## src/rtl/bcd7seg_pkg.sv

```systemverilog
// bcd7seg_pkg
// Shared types and constants for the five-digit multiplexed seven-segment
// driver: digit count, BCD digit / segment vector types, and the active-high
// segment patterns (bit order gfedcba, seg[0]=a .. seg[6]=g).
// Optional feature macro used by the driver: BCD7SEG_LZB_EN (leading-zero
// blanking).
package bcd7seg_pkg;

  localparam int NUM_DIGITS = 5;

  typedef logic [3:0] bcd_t;
  typedef logic [6:0] seg_t;

  localparam seg_t SEG_0     = 7'h3F;
  localparam seg_t SEG_1     = 7'h06;
  localparam seg_t SEG_2     = 7'h5B;
  localparam seg_t SEG_3     = 7'h4F;
  localparam seg_t SEG_4     = 7'h66;
  localparam seg_t SEG_5     = 7'h6D;
  localparam seg_t SEG_6     = 7'h7D;
  localparam seg_t SEG_7     = 7'h07;
  localparam seg_t SEG_8     = 7'h7F;
  localparam seg_t SEG_9     = 7'h6F;
  localparam seg_t SEG_BLANK = 7'h00;

endpackage

```

## src/rtl/bcd7seg_dec.sv

```systemverilog
// bcd7seg_dec
// Combinational BCD to seven-segment decoder, active-high output.
// Codes 10..15 decode to blank. Polarity is handled by the parent.
// Ports:
//   digit_i : 4-bit BCD digit
//   seg_o   : 7-bit segment pattern, seg_o[0]=a .. seg_o[6]=g
module bcd7seg_dec
  import bcd7seg_pkg::*;
(
  input  bcd_t digit_i,
  output seg_t seg_o
);

  always_comb begin
    seg_o = SEG_BLANK;
    case (digit_i)
      4'd0: seg_o = SEG_0;
      4'd1: seg_o = SEG_1;
      4'd2: seg_o = SEG_2;
      4'd3: seg_o = SEG_3;
      4'd4: seg_o = SEG_4;
      4'd5: seg_o = SEG_5;
      4'd6: seg_o = SEG_6;
      4'd7: seg_o = SEG_7;
      4'd8: seg_o = SEG_8;
      4'd9: seg_o = SEG_9;
      default: seg_o = SEG_BLANK;
    endcase
  end

endmodule

```

## src/rtl/bcd7seg_scan5.sv

```systemverilog
// bcd7seg_scan5
// Five-digit multiplexed seven-segment driver. Captures the converter's BCD
// result into shadow registers on `load`, scans one digit per DIV cycles,
// and pulses `req` once per frame (when the converter is idle) to start the
// next conversion.
// Optional feature: define BCD7SEG_LZB_EN to blank leading zeros (digit 0 is
// never blanked). Without it, every digit is displayed.
// Ports:
//   CLK       : clock, rising edge
//   RST       : asynchronous active-high reset
//   load      : captures bcd0..bcd4 (connect to converter fin)
//   bcd0..4   : BCD digits, bcd0 least significant
//   conv_busy : converter busy
//   req       : one-cycle conversion request (connect to converter en)
//   seg       : segments a..g on seg[0]..seg[6], registered, polarity per SEG_ACTIVE_LOW
//   an        : digit enables, an[k] = digit k, registered, polarity per AN_ACTIVE_LOW
module bcd7seg_scan5
  import bcd7seg_pkg::*;
#(
  parameter int DIV            = 1000,
  parameter bit SEG_ACTIVE_LOW = 1'b1,
  parameter bit AN_ACTIVE_LOW  = 1'b1
) (
  input  logic       CLK,
  input  logic       RST,
  input  logic       load,
  input  logic [3:0] bcd0,
  input  logic [3:0] bcd1,
  input  logic [3:0] bcd2,
  input  logic [3:0] bcd3,
  input  logic [3:0] bcd4,
  input  logic       conv_busy,
  output logic       req,
  output logic [6:0] seg,
  output logic [4:0] an
);

  localparam int             PRE_W   = (DIV > 1) ? $clog2(DIV) : 1;
  localparam logic [PRE_W-1:0] PRE_MAX = PRE_W'(DIV - 1);
  // XOR masks turn the active-high internal values into pin polarity; the
  // same mask is the "all off" level used at reset.
  localparam seg_t       SEG_XOR = SEG_ACTIVE_LOW ? 7'h7F : 7'h00;
  localparam logic [4:0] AN_XOR  = AN_ACTIVE_LOW  ? 5'h1F : 5'h00;

  bcd_t             bcd_in [NUM_DIGITS];
  bcd_t             dig_q  [NUM_DIGITS];
  logic [PRE_W-1:0] pre_q, pre_d;
  logic [2:0]       idx_q, idx_d, sel;
  logic             tick;
  logic             req_q, req_d;
  seg_t             seg_q, seg_d;
  logic [4:0]       an_q, an_d;
  bcd_t             dig_sel;
  seg_t             dec_seg;
  logic             blank_sel;

  assign bcd_in[0] = bcd0;
  assign bcd_in[1] = bcd1;
  assign bcd_in[2] = bcd2;
  assign bcd_in[3] = bcd3;
  assign bcd_in[4] = bcd4;

  // Shadow registers: all digits update together on load.
  for (genvar gi = 0; gi < NUM_DIGITS; gi++) begin : g_dig
    always_ff @(posedge CLK or posedge RST) begin
      if (RST) begin
        dig_q[gi] <= '0;
      end else if (load) begin
        dig_q[gi] <= bcd_in[gi];
      end
    end
  end

  assign tick = (pre_q == PRE_MAX);

  always_comb begin
    pre_d = tick ? '0 : pre_q + 1'b1;
    // Out-of-range indices (5..7) collapse to 0 whether or not a tick occurs.
    if (tick) begin
      idx_d = (idx_q >= 3'd4) ? 3'd0 : idx_q + 3'd1;
    end else begin
      idx_d = (idx_q > 3'd4) ? 3'd0 : idx_q;
    end
    // Request is dropped, not deferred, if the converter is busy at frame end.
    req_d = (idx_q == 3'd4) && tick && !conv_busy;
  end

  always_comb begin
    sel = (idx_q > 3'd4) ? 3'd0 : idx_q;
    dig_sel = dig_q[sel];
  end

  bcd7seg_dec u_dec (
    .digit_i (dig_sel),
    .seg_o   (dec_seg)
  );

`ifdef BCD7SEG_LZB_EN
  logic [NUM_DIGITS-1:0] blank_mask;
  logic                  zero_run;

  // Walk down from the top digit: a digit is blank while it and every digit
  // above it are zero. Digit 0 always shows.
  always_comb begin
    blank_mask = '0;
    zero_run   = 1'b1;
    for (int k = NUM_DIGITS - 1; k >= 1; k--) begin
      zero_run      = zero_run && (dig_q[k] == 4'd0);
      blank_mask[k] = zero_run;
    end
    blank_sel = blank_mask[sel];
  end
`else
  assign blank_sel = 1'b0;
`endif

  always_comb begin
    seg_d = (blank_sel ? SEG_BLANK : dec_seg) ^ SEG_XOR;
    an_d  = (5'b00001 << sel) ^ AN_XOR;
  end

  always_ff @(posedge CLK or posedge RST) begin
    if (RST) begin
      pre_q <= '0;
      idx_q <= 3'd0;
      req_q <= 1'b0;
      seg_q <= SEG_XOR;
      an_q  <= AN_XOR;
    end else begin
      pre_q <= pre_d;
      idx_q <= idx_d;
      req_q <= req_d;
      seg_q <= seg_d;
      an_q  <= an_d;
    end
  end

  assign req = req_q;
  assign seg = seg_q;
  assign an  = an_q;

endmodule

```

## config.mk

```make
export PLATFORM = asap7
export DESIGN_NAME = bcd7seg_scan5
export DESIGN_NICKNAME = d
export VERILOG_FILES = /design/src/rtl/bcd7seg_pkg.sv /design/src/rtl/bcd7seg_dec.sv /design/src/rtl/bcd7seg_scan5.sv
export SDC_FILE = /design/constraint.sdc
export NUM_CORES = 1
export LEC_CHECK = 0
export BUFFER_PORTS_ARGS = -buffer_cell BUFx2_ASAP7_75t_R
export CAP_MARGIN = 20
export CORE_MARGIN = 1.5
export CORE_UTILIZATION = 40
export CORNER = BC
export CTS_CLUSTER_SIZE = 24
export DETAILED_ROUTE_END_ITERATION = 7
export GPL_TIMING_DRIVEN = 0
export HOLD_SLACK_MARGIN = 8.0
export PLACE_DENSITY = 0.61
export SLEW_MARGIN = 20
export SYNTH_ARGS = -nofsm -noshare
export SYNTH_HDL_FRONTEND = slang
export SYNTH_SLANG_ARGS = --single-unit
```

## constraint.sdc

```tcl
# times in ps, capacitances in fF
create_clock -name CLK -period 240 [get_ports CLK]
set_clock_uncertainty 20 [all_clocks]
set_input_delay 12 -clock CLK [delete_from_list [all_inputs] [get_ports CLK]]
set_output_delay 12 -clock CLK [all_outputs]
set_load 2 [all_outputs]
```

After elaboration in Yosys (flattened, before gate mapping):

Memories as Yosys holds them, arrays and structs flattened.
Index checks and enable logic that the tools add are counted.

* memory bits (read-only): 112
* register bits after elaboration: 46
* memories kept: 1
* input bits: 24
* word-level logic and storage cells: 32
* output and inout bits: 13

Memories
* (no name shown): words 16, width 7, rd ports 1, clocked after Yosys merged registers in 0, wr ports 0, line bcd7seg_dec.sv:16 `case (digit_i)`

* bitwise gates (word level): 3
* add/sub/neg operators: 2
* shifts and indexed selects: 1
* muxes and demuxes: 7
* reductions and logical operators: 3
* equal/unequal tests: 2
* $lt $le $gt $ge: 3

Operators by type and width (number)
* binary-select mux 4 bit (select 3 bit): 1
* adder 10 x 1 -> 10 bit (second input constant): 1
* equality test 10 bit (second input constant): 1
* 2-to-1 mux 10 bit: 1
* 2-to-1 mux 3 bit: 3
* 2-to-1 mux 4 bit: 2
* inverter 7 bit: 1
* inverter 5 bit: 1
* << shifter 1 x 3 -> 5 bit (first input constant): 1
* greater-or-equal comparator 4 bit (second input constant): 1
* inverter 3 -> 4 bit: 1
* adder 3 x 1 -> 3 bit (second input constant): 1
* equality test 3 bit (second input constant): 1
* greater-or-equal comparator 3 bit (second input constant): 1
* greater-than comparator 3 bit (second input constant): 1
* logical AND 1 bit: 2
* logical NOT 1 bit: 1

Logic depth before layout (Yosys ltp):

Gate-level depths: netlist of the first run.
An unclocked memory read counts as a cell.

* depth after elaboration: 8
* gate-level depth with buffers: 8
* depth with buffers taken out: 6

Cells and area by module:

A second synthesis of the first run with hierarchy kept.

* cell total of the unflattened synthesis: 220
* area total of the unflattened synthesis: 32.586 sq um

By module, submodules not included
* bcd7seg_scan5: times used 1, area each 30.210 sq um, cells each 195, seq. area each 17.438 sq um
* bcd7seg_dec: times used 1, area each 2.377 sq um, cells each 25, seq. area each 0.000 sq um

Worst setup path before layout of the first run:

OpenSTA, ideal clock, no wires.

* kind: register to register
* from: register pre_q[0]
* to: register pre_q[9]
* library setup time: 14.6 ps
* buffers on the path: 0
* period minus slack after synthesis: 235.4 ps
* arrival: 200.8 ps
* setup slack: 4.6 ps
* required time: 205.4 ps
* cell stages (with the launch flop): 7
* cell sequence: DFFASRHQNx1 OR4x1 OR3x1 OR3x1 OR2x2 XOR2x2 AND2x4

* longest elaborated chain between the ends: 2
* elaborated cells between the ends (all ways): 3
* those cells by class: add/sub (1); eq/ne (1); mux (1)

RTL lines
* start, declared: line bcd7seg_scan5.sv:47 `logic [PRE_W-1:0] pre_q, pre_d;`
* start signal, assigned: line bcd7seg_scan5.sv:130 `pre_q <= pre_d;`
* adder 10 x 1 -> 10 bit / equality test 10 bit (equally long branches): line bcd7seg_scan5.sv:77, bcd7seg_scan5.sv:74
* 2-to-1 mux 10 bit *: line bcd7seg_scan5.sv:77 `pre_d = tick ? '0 : pre_q + 1'b1;`
* via pre_d[9]: line bcd7seg_scan5.sv:47

The timed path passes the listed nets; every way through them passes the cells marked *.
A chain may end at the register's enable or synchronous reset.

Final worst setup path of the first run:

Same ends and word-level chain as after synthesis.

==> reports/qor.csv, run 1 <==
stage,metric,value,unit
power,VDD IR max,3.64,mV
cts,TritonCTS clock tree,built,
timing,setup TNS,0,ps
timing,Tmin final,233,ps
drt,TritonRoute pass-1 iters,2,
setup_path,WP data arrival,243,ps
drt,DR vias,2634,
drt,M3 WL,319,microns
timing,final hold violations,0,
power,Pwr per Cell Area,11100,nW/um^2
setup_path,Crit Path Category,register to register,
floorplanning,Ports,37,
run_status,status,completed,
logic_synthesis,Syn Std Cell Area,33.2,sq um
power,overall power,0.550,mW
grt,first-pass GRT wire length,1120,microns
final_layout,Layout area overhead,48.9,%
run,max-cap viol count,0,
cts,H-tree lvl count,2,
timing,Slew Limit Headroom,55.0,%
logic_synthesis,top-count cell post-synth,DFFASRHQNx1,
timing,RSZ-0062 raised after global routing,false,
logic_synthesis,"FFs w/ async S/R, synth",100,%
logic_synthesis,library cells used by synthesis,31,
timing,Tcrit/Tclk final,97.0,%
logic_synthesis,sequential share of the synthesized area,52.6,%
setup_path,WP data required,250,ps
cts,clock root buffer,BUFx2,
final_layout,ratio of cells with drive above 1 in the final layout,52.5,%
drt,initial DRC count,84,
grt,global route total overflow,0,
grt,number of global-route vias before repair,2479,
logic_synthesis,post-synthesis instance total,216,
logic_synthesis,synth cell count leaders,"DFFASRHQNx1, NAND2x1, OA21x2, INVx1",
floorplanning,Die H,12.1,microns
logic_synthesis,"flops & latches, synth",46,
logic_synthesis,post-synth top area cell,DFFASRHQNx1,
placement,hpwl dp,414,microns
drt,DRC,0,
hold_path,worst hold path type,input pin to register,
logic_synthesis,top-area cell type share of the netlist area,52.6,%
timing,Max Transition Viols Final,0,
drt,wire per inst,1.34,microns
setup_path,crit path launch type,register,
drt,Post-Route WL,662,microns
floorplanning,die footprint,147,sq um
cts,"Clk pin slew, worst setup/hold paths",33,ps
power,LEAKAGE,26.6,nW
cts,Skew-Pair Late Insertion Delay,42,ps
placement,IO buf count,36,
floorplanning,initial core utilization,41.0,%
floorplanning,core area,80.8,sq um
logic_synthesis,"top cells by area, synth","DFFASRHQNx1, NAND2x1, OA21x2",
logic_synthesis,syn avg cell area,0.153,sq um
grt,gr usage total,5.64,%
drt,vias per cell,5.34,
final_layout,diode count,0,
timing,# setup viols final,0,
cts,Num CTS Buffers,5,
timing,Worst Tran Pin Value,144,ps
setup_path,CP max FO,4,
setup_path,Critical Path End Type,register,
drt,wire length on M2,274,microns
floorplanning,DIE WIDTH,12.1,microns
final_layout,Layout fillers,427,
cts,CTS max path bufs,2,
logic_synthesis,ys flop type,DFFASRHQNx1,
timing,FMAX,4300,MHz
floorplanning,row cnt,33,
cts,Sink Count,46,
drt,post-route ant nets,0,
grt,largest net degree at the start of global routing,41,
final_layout,fin nets,450,
placement,RePlAce Congestion,0.504,
logic_synthesis,Yosys warnings,1,
drt,M4 WL,52,microns
-- critical path, cell delays in order, from the launching register on --
cell,delay (ps)
DFFASRHQNx1,48
OR4x1,34
OR3x1,31
OR3x1,28
OR2x2,21
XOR2x2,25
AND2x4,13
-- worst paths after layout --
kind	from	end	slack, ps	cells after the start
max in group asynchronous	RST	pre_q[9]	120	6
setup / recovery	pre_q[0]	pre_q[9]	7	6
hold reg to reg	pre_q[0]	pre_q[0]	27	1
hold / removal	load	dig_q[19]	8	5
min in group asynchronous	RST	pre_q[3]	16	5
setup reg to reg	pre_q[0]	pre_q[9]	7	6
-- power by group --
part | internal (mW) | total [mW] | leakage [nW] | switching, mW
combinational | 0.0849 | 0.146 | 20.7 | 0.0615
sequential | 0.243 | 0.255 | 5.43 | 0.0119
clock | 0.0521 | 0.148 | 0.468 | 0.0964
total | 0.380 | 0.550 | 26.6 | 0.170
-- what timing repair did --
action | in CTS | in global routing
resized for setup | 0 | 1
hold endpoints to repair | 67 | 8
setup buffers | 4 | 2
endpoints found under the setup margin | 1 | 2
hold buffers | 102 | 14
pin swaps | 0 | 1
-- per-stage QoR --
stage | util, % | setup slack, ps | hold slack, ps | cells | cell area [sq um]
finish | 61.1 | 7.26 | 8.38 | 493 | 49.4
global route | 61.1 | 0.630 | 8.24 | 493 | 49.4
CTS | 59.6 | 3.83 | -3.77 | 477 | 48.2
detailed placement | 49.1 | -4.59 | 6.51 | 363 | 39.7
global placement | 49.1 | -3.17 | 6.86 | 363 | 39.7
floorplan | - | 4.60 | -5.08 | 261 | 35.1
-- flip-flops by register name (all words and copies together), names as in the netlist --
register,count
an,5
pre_q,10
idx_q,3
dig_q,20
seg,7
req,1
-- layout by cell type, fill, tap and decap left out, types with 5 or more instances in the layout --
cell type / instances
BUFx2: 161
DFFASRHQNx1: 46
TIEHIx1: 46
NAND2x1: 31
OA21x2: 24
INVx1: 21
OR3x1: 15
AO21x1: 15
AND3x1: 9
BUFx3: 8
AND2x2: 6
OAI21x1: 5
-- final cells by class --
cell class / instances / area, sq um / area share, %
Inverter: 25 / 1.17 / 2.36
Multi-Input combinational cell: 134 / 13.4 / 27.1
Tap cell: 66 / 1.92 / 3.90
Tie cell: 46 / 2.01 / 4.08
Clock inverter: 2 / 0.146 / 0.295
Sequential cell: 46 / 17.4 / 35.3
Buffer: 10 / 1.17 / 2.36
Timing Repair Buffer: 158 / 11.6 / 23.5
Clock buffer: 6 / 0.539 / 1.09
-- metal layers --
| layer | track usage, % | share of wire (%) |
|---|---|---|
| M2 | 12.8 | 41 |
| M3 | 11.2 | 48 |
| M4 | 2.18 | 7.9 |
| M5 | 1.36 | 2.4 |
| M6 | 0 | 0 |
| M7 | 0 | 0 |
-- logic make-up (layout without fill, tap and decap cells) --
family / count (synthesis) / in the layout / share of synthesized area (%)
other cells: 1 / 46 / 0.132
simple gates: 75 / 75 / 20.8
compound gates: 54 / 54 / 17.2
flops: 46 / 46 / 52.6
xor+xnor: 5 / 5 / 2.42
buf+inv: 35 / 201 / 6.95
No activity file was read; power rests on OpenSTA's default activity.
==> run 2, diff against run 1 <==
--- a/config.mk
+++ b/config.mk
@@ -8,13 +8,13 @@
 export BUFFER_PORTS_ARGS = -buffer_cell BUFx2_ASAP7_75t_R
 export CAP_MARGIN = 20
 export CORE_MARGIN = 1.5
-export CORE_UTILIZATION = 40
+export CORE_UTILIZATION = 33
 export CORNER = BC
 export CTS_CLUSTER_SIZE = 24
 export DETAILED_ROUTE_END_ITERATION = 7
 export GPL_TIMING_DRIVEN = 0
 export HOLD_SLACK_MARGIN = 8.0
-export PLACE_DENSITY = 0.61
+export PLACE_DENSITY = 0.52
 export SLEW_MARGIN = 20
 export SYNTH_ARGS = -nofsm -noshare
 export SYNTH_HDL_FRONTEND = slang
==> run 2 against run 1 <==
  * Die area is 16% higher
  * Clock power is 5% lower
  * Critical path depth stayed put
  * Largest power group unchanged
  * Sequential power hardly changed
  * Worst setup slack better by 2.1 ps
  * Total power is 0.72% lower
  * Sequential cell count stayed put
  * Final cell count is 3.4% higher
  * Core utilization is 9.3 points lower
  * Highest routed layer unchanged
  * Maximum frequency is 0.93% higher
  * Wire length is 0.91% higher
==> reports/qor.csv, run 2 (synthesis gave the netlist of run 1 again) <==
stage,metric,value,unit
floorplanning,Die H,13.0,microns
timing,final hold violations,0,
cts,Sink Count,46,
floorplanning,row cnt,36,
placement,RePlAce Congestion,0.502,
final_layout,diode count,0,
drt,DR vias,2695,
setup_path,WP data required,251,ps
setup_path,Crit Path Category,register to register,
cts,H-tree lvl count,2,
drt,Post-Route WL,668,microns
timing,Slew Limit Headroom,53.6,%
placement,placed insts,369,
cts,"Clk pin slew, worst setup/hold paths",33,ps
placement,hpwl dp,431,microns
drt,post-route ant nets,0,
setup_path,r2r endpoint,pre_q[9],
run_status,status,completed,
timing,# setup viols final,0,
drt,TritonRoute pass-1 iters,3,
final_layout,post-layout util,51.8,%
floorplanning,core area,97.1,sq um
power,Pwr per Cell Area,10900,nW/um^2
final_layout,"commonest non-fill, non-tap cell in the layout",BUFx2,
final_layout,fin nets,461,
setup_path,WP data arrival,242,ps
grt,first-pass GRT wire length,1120,microns
drt,M4 WL,58,microns
final_layout,multi-input logic area,13.4,sq um
cts,clock root buffer,BUFx2,
setup_path,Critical Path End Type,register,
timing,Tmin final,231,ps
setup_path,CP max FO,4,
cts,CTS max path bufs,2,
floorplanning,initial core utilization,34.1,%
power,VDD IR max,3.12,mV
grt,gr usage total,5.02,%
floorplanning,die footprint,170,sq um
setup_path,crit path launch type,register,
drt,DRC,0,
final_layout,Layout fillers,511,
cts,Skew-Pair Late Insertion Delay,43,ps
grt,global route total overflow,0,
power,LEAKAGE,26.9,nW
drt,wire length on M2,275,microns
timing,Max Transition Viols Final,0,
setup_path,FF-to-FF setup slack,9,ps
setup_path,Worst R2R Start,pre_q[2],
timing,RSZ-0062 raised after global routing,false,
final_layout,Post-Layout Cell Count,510,
setup_path,CP Launch Point,pre_q[2],
timing,Tcrit/Tclk final,96.1,%
drt,M3 WL,316,microns
final_layout,ratio of cells with drive above 1 in the final layout,53.7,%
final_layout,Layout area overhead,51.6,%
floorplanning,DIE WIDTH,13.0,microns
grt,largest net degree at the start of global routing,43,
timing,FMAX,4340,MHz
placement,IO buf count,36,
final_layout,FF/Latch Area,17.4,sq um
drt,vias per cell,5.28,
final_layout,max reg flops,20,
grt,number of global-route vias before repair,2481,
cts,TritonCTS clock tree,built,
final_layout,Top reg by flops,dig_q,
drt,wire per inst,1.31,microns
timing,Worst Tran Pin Value,148,ps
final_layout,most frequent cells in the layout,"BUFx2, DFFASRHQNx1, TIEHIx1",
floorplanning,Ports,37,
run,max-cap viol count,0,
setup_path,path depth of the worst reg2reg path,6,
cts,Num CTS Buffers,5,
drt,initial DRC count,79,
hold_path,worst hold path type,input pin to async pin,
[run 2: cell count changes in the layout (fill, tap and decap cells not counted)]
cell	delta
INVx3	-1
BUFx8	-1
BUFx2	+12
BUFx3	-1
INVx4	+2
[run 2: per-stage QoR]
stage	hold slack [ps]	power [mW]	area, sq um	setup TNS (ps)	worst slack (ps)
final	14.1	0.546	50.3	0	9.41
after global routing	17.0	0.566	50.3	0	1.56
after CTS	-5.22	0.539	48.3	0	3.46
after detailed placement	7.08	0.359	39.9	-4.09	-4.09
after global placement	7.09	0.359	39.8	-3.70	-3.70
after floorplan	-5.08	0.336	35.1	0	4.60
[run 2: critical path: stages (launching register included)]
cell and delay, ps:
DFFASRHQNx1 49, OR4x1 33, OR3x1 30, OR3x1 28, OR2x2 21, XOR2x2 25, AND2x4 13
[run 2: how the worst max path moves through the flow]
stage | end | cells past startpoint
after floorplan | pre_q[9] | 6
after global placement | pre_q[9] | 6
after detailed placement | pre_q[9] | 6
after CTS | pre_q[9] | 6
after global routing | req | 7
final | pre_q[9] | 6
[run 2: final cells by class]
type                            count  share of cell area, %
Inverter                           25                   2.32
Clock inverter                      3                  0.493
Tap cell                           72                   4.18
Tie cell                           46                   4.00
Clock buffer                        5                  0.725
Buffer                             10                   2.32
Sequential cell                    46                   34.7
Timing Repair Buffer              169                   24.7
Multi-Input combinational cell    134                   26.6
[run 2: per-layer routing]
metal,global-route usage [%],up-vias,share of wire (%)
M2,11.4,1467,41
M7,0,-,0
M1,-,1105,-
M3,9.76,103,47
M6,0,0,0
M4,1.98,20,8.7
M5,1.49,0,2.7
[run 2: timing repair]
item,in CTS,in global routing
hold endpoints to repair,67,9
endpoints found under the setup margin,1,2
gates resized for setup,0,1
setup buffers,4,1
hold buffers,102,26
pin swaps,0,1
[run 2: power by group]
group | leakage, nW | total (mW) | switching, mW | internal (mW)
clock network | 0.397 | 0.140 | 0.103 | 0.0370
logic | 21.1 | 0.151 | 0.0621 | 0.0889
registers | 5.43 | 0.255 | 0.0121 | 0.243
total | 26.9 | 0.546 | 0.177 | 0.369
==> run 3, diff against run 2 <==
--- a/config.mk
+++ b/config.mk
@@ -5,12 +5,13 @@
 export SDC_FILE = /design/constraint.sdc
 export NUM_CORES = 1
 export LEC_CHECK = 0
+export ABC_AREA = 1
 export BUFFER_PORTS_ARGS = -buffer_cell BUFx2_ASAP7_75t_R
 export CAP_MARGIN = 20
 export CORE_MARGIN = 1.5
 export CORE_UTILIZATION = 33
 export CORNER = BC
-export CTS_CLUSTER_SIZE = 24
+export CTS_CLUSTER_SIZE = 30
 export DETAILED_ROUTE_END_ITERATION = 7
 export GPL_TIMING_DRIVEN = 0
 export HOLD_SLACK_MARGIN = 8.0
==> run 3 against run 2 <==
  * Sequential share of layout area decreased by 2.9 points
  * Area after synthesis increased by 7.7%
  * Worst setup slack got worse by 4.6 ps
  * Combinational power about the same
  * Count of clock-buffer cells in the layout increased by 3
  * First-iteration DRC count decreased by 76%
  * Cell area increased by 9.1%
==> reports/qor.csv, run 3 <==
stage,metric,value,unit
drt,vias per cell,5.10,
floorplanning,die footprint,180,sq um
power,LEAKAGE,29.9,nW
cts,CTS max path bufs,2,
placement,RePlAce Congestion,0.499,
setup_path,"Critical Path, Cell by Cell","BUFx12, CKINVDCx16, NOR2x2, BUFx6f, AOI21x1, OAI21x1, AOI21x1, OAI21x1, BUFx3, OAI21x1",
floorplanning,Die H,13.4,microns
logic_synthesis,ys flop type,DFFASRHQNx1,
placement,IO buf count,35,
setup_path,Top delay family on crit path,buffers and inverters,
setup_path,crit path launch type,register,
cts,TritonCTS clock tree,built,
placement,hpwl dp,457,microns
final_layout,ratio of cells with drive above 1 in the final layout,48.4,%
logic_synthesis,top-area cell type share of the netlist area,48.8,%
final_layout,diode count,0,
logic_synthesis,Yosys warnings,1,
final_layout,"commonest non-fill, non-tap cell in the layout",BUFx2,
setup_path,Critical Path End Type,register,
power,Pwr per Cell Area,10500,nW/um^2
final_layout,most frequent cells in the layout,"BUFx2, DFFASRHQNx1, TIEHIx1",
setup_path,CP max FO,8,
timing,final hold slack,9.02,ps
setup_path,crit-path max cell delay,47,ps
logic_synthesis,syn avg cell area,0.153,sq um
setup_path,Worst Path Buf+Inv,4,
cts,"Clk pin slew, worst setup/hold paths",30,ps
cts,Sink Count,46,
drt,DRC,0,
final_layout,Post-Layout Cell Count,547,
grt,number of global-route vias before repair,2704,
timing,Max Transition Viols Final,0,
logic_synthesis,synth cell count leaders,"DFFASRHQNx1, NOR2x1, INVx1, AO21x1, AOI21x1",
final_layout,max reg flops,20,
grt,largest net degree at the start of global routing,47,
timing,Slew Limit Headroom,47.3,%
logic_synthesis,top-count cell post-synth,DFFASRHQNx1,
floorplanning,row cnt,38,
final_layout,Layout fillers,573,
power,VDD IR max,3.43,mV
cts,H-tree lvl count,2,
setup_path,Crit Path Category,register to register,
floorplanning,Ports,37,
drt,initial DRC count,19,
timing,Worst Tran Pin Value,169,ps
setup_path,Crit-path slowest cell,DFFASRHQNx1,
timing,final hold violations,0,
logic_synthesis,library cells used by synthesis,25,
logic_synthesis,sequential share of the synthesized area,48.8,%
grt,first-pass GRT wire length,1180,microns
logic_synthesis,Syn Std Cell Area,35.7,sq um
placement,Post-DP Area,42.5,sq um
final_layout,post-layout util,51.5,%
timing,# setup viols final,0,
timing,Tmin final,235,ps
floorplanning,DIE WIDTH,13.4,microns
drt,TritonRoute pass-1 iters,2,
final_layout,Final Cell Area,54.8,sq um
drt,DR vias,2792,
logic_synthesis,"FFs w/ async S/R, synth",100,%
floorplanning,core area,106,sq um
setup_path,WP data required,250,ps
grt,global route total overflow,0,
setup_path,Worst path most repeated cell,OAI21x1,
logic_synthesis,"flops & latches, synth",46,
drt,wire per inst,1.33,microns
cts,Skew-Pair Late Insertion Delay,42,ps
timing,FMAX,4250,MHz
final_layout,fin nets,494,
floorplanning,initial core utilization,33.6,%
setup_path,WP data arrival,246,ps
grt,gr usage total,4.98,%
drt,Post-Route WL,728,microns
timing,RSZ-0062 raised after global routing,true,
cts,clock root buffer,BUFx2,
logic_synthesis,post-synth top area cell,DFFASRHQNx1,
hold_path,worst hold path type,input pin to async pin,
logic_synthesis,"top cells by area, synth","DFFASRHQNx1, NOR2x1, AOI21x1",
placement,placed insts,390,
timing,Tcrit/Tclk final,98.0,%
drt,post-route ant nets,0,
final_layout,Top reg by flops,dig_q,
run_status,status,completed,
run,max-cap viol count,0,
logic_synthesis,post-synthesis instance total,234,
cts,Num CTS Buffers,5,
final_layout,Layout area overhead,53.5,%
-- run 3: cell types whose count changed in the layout (fill, tap and decap cells not counted), moves of 5 or more --
cell / change
OA21x2: -20
OR3x1: -14
NAND2x1: -20
BUFx3: +21
OAI21x1: +12
NOR3x1: +6
AO21x1: +7
AOI21x1: +16
AND3x1: -5
BUFx2: -8
NOR2x1: +43
-- run 3: per-stage QoR --
stage          worst slack, ps  total power [mW]  setup TNS, ps
2_1_floorplan             7.16             0.330              0
3_3_place_gp             -10.1             0.355          -54.5
3_5_place_dp             -10.0             0.355          -54.2
4_1_cts                  0.283             0.568              0
5_1_grt                  -4.47             0.599          -20.2
6_report                  4.77             0.577              0
-- run 3: cells by family after synthesis --
logic type / after synthesis / share of synthesized area [%]
flops: 46 / 48.8
buf+inv: 38 / 7.55
other cells: 1 / 0.122
simple gates: 81 / 22.6
compound gates: 62 / 18.2
xor+xnor: 6 / 2.69
-- run 3: worst paths after layout --
| check | slack, ps | cells after the start | end | startpoint |
|---|---|---|---|---|
| worst max-delay path | 5 | 10 | seg[6] | idx_q[2] |
| worst min-delay path | 9 | 4 | pre_q[6] | RST |
| worst max register to register | 5 | 10 | seg[6] | idx_q[2] |
| worst min register to register | 16 | 0 | pre_q[0] | pre_q[0] |
| max in group asynchronous | 129 | 4 | seg[3] | RST |
| min in group CLK | 11 | 5 | dig_q[3] | load |
-- run 3: layer usage --
metal | GRT usage [%] | vias up | wire, microns
M1 | - | 1165 | -
M2 | 9.97 | 1521 | 286
M3 | 10.6 | 84 | 375
M4 | 1.85 | 22 | 43
M5 | 1.75 | 0 | 22
M6 | 0 | 0 | 0
M7 | 0 | - | 0
-- run 3: power breakdown --
part / switching, mW / internal [mW] / total [mW] / leakage [nW]
Combinational: 0.0692 / 0.0818 / 0.151 / 24.0
Sequential: 0.0156 / 0.237 / 0.253 / 5.27
Clock: 0.0922 / 0.0806 / 0.173 / 0.641
Total: 0.177 / 0.399 / 0.577 / 29.9
-- run 3: area by class of cell --
type | instances | area (sq um) | area share, %
inverters | 30 | 1.79 | 3.27
clock buffers | 8 | 0.846 | 1.54
repair buffers | 184 | 14.0 | 25.5
tie cells | 46 | 2.01 | 3.67
well taps | 76 | 2.22 | 4.04
multi-input cells | 149 | 15.5 | 28.4
flip-flops and latches | 46 | 17.4 | 31.8
plain buffers | 8 | 1.01 | 1.84
-- run 3: worst min-delay path: cells and delay by family --
kind,cells,cell delay [ps]
buf+inv,4,87
-- run 3: timing repair --
item | in CTS | in global routing
resized for setup | 3 | 4
setup endpoints to repair | 7 | 7
hold buffers | 101 | 18
endpoints found under the hold margin | 67 | 9
pin swaps | 3 | 14
setup buffers | 5 | 25
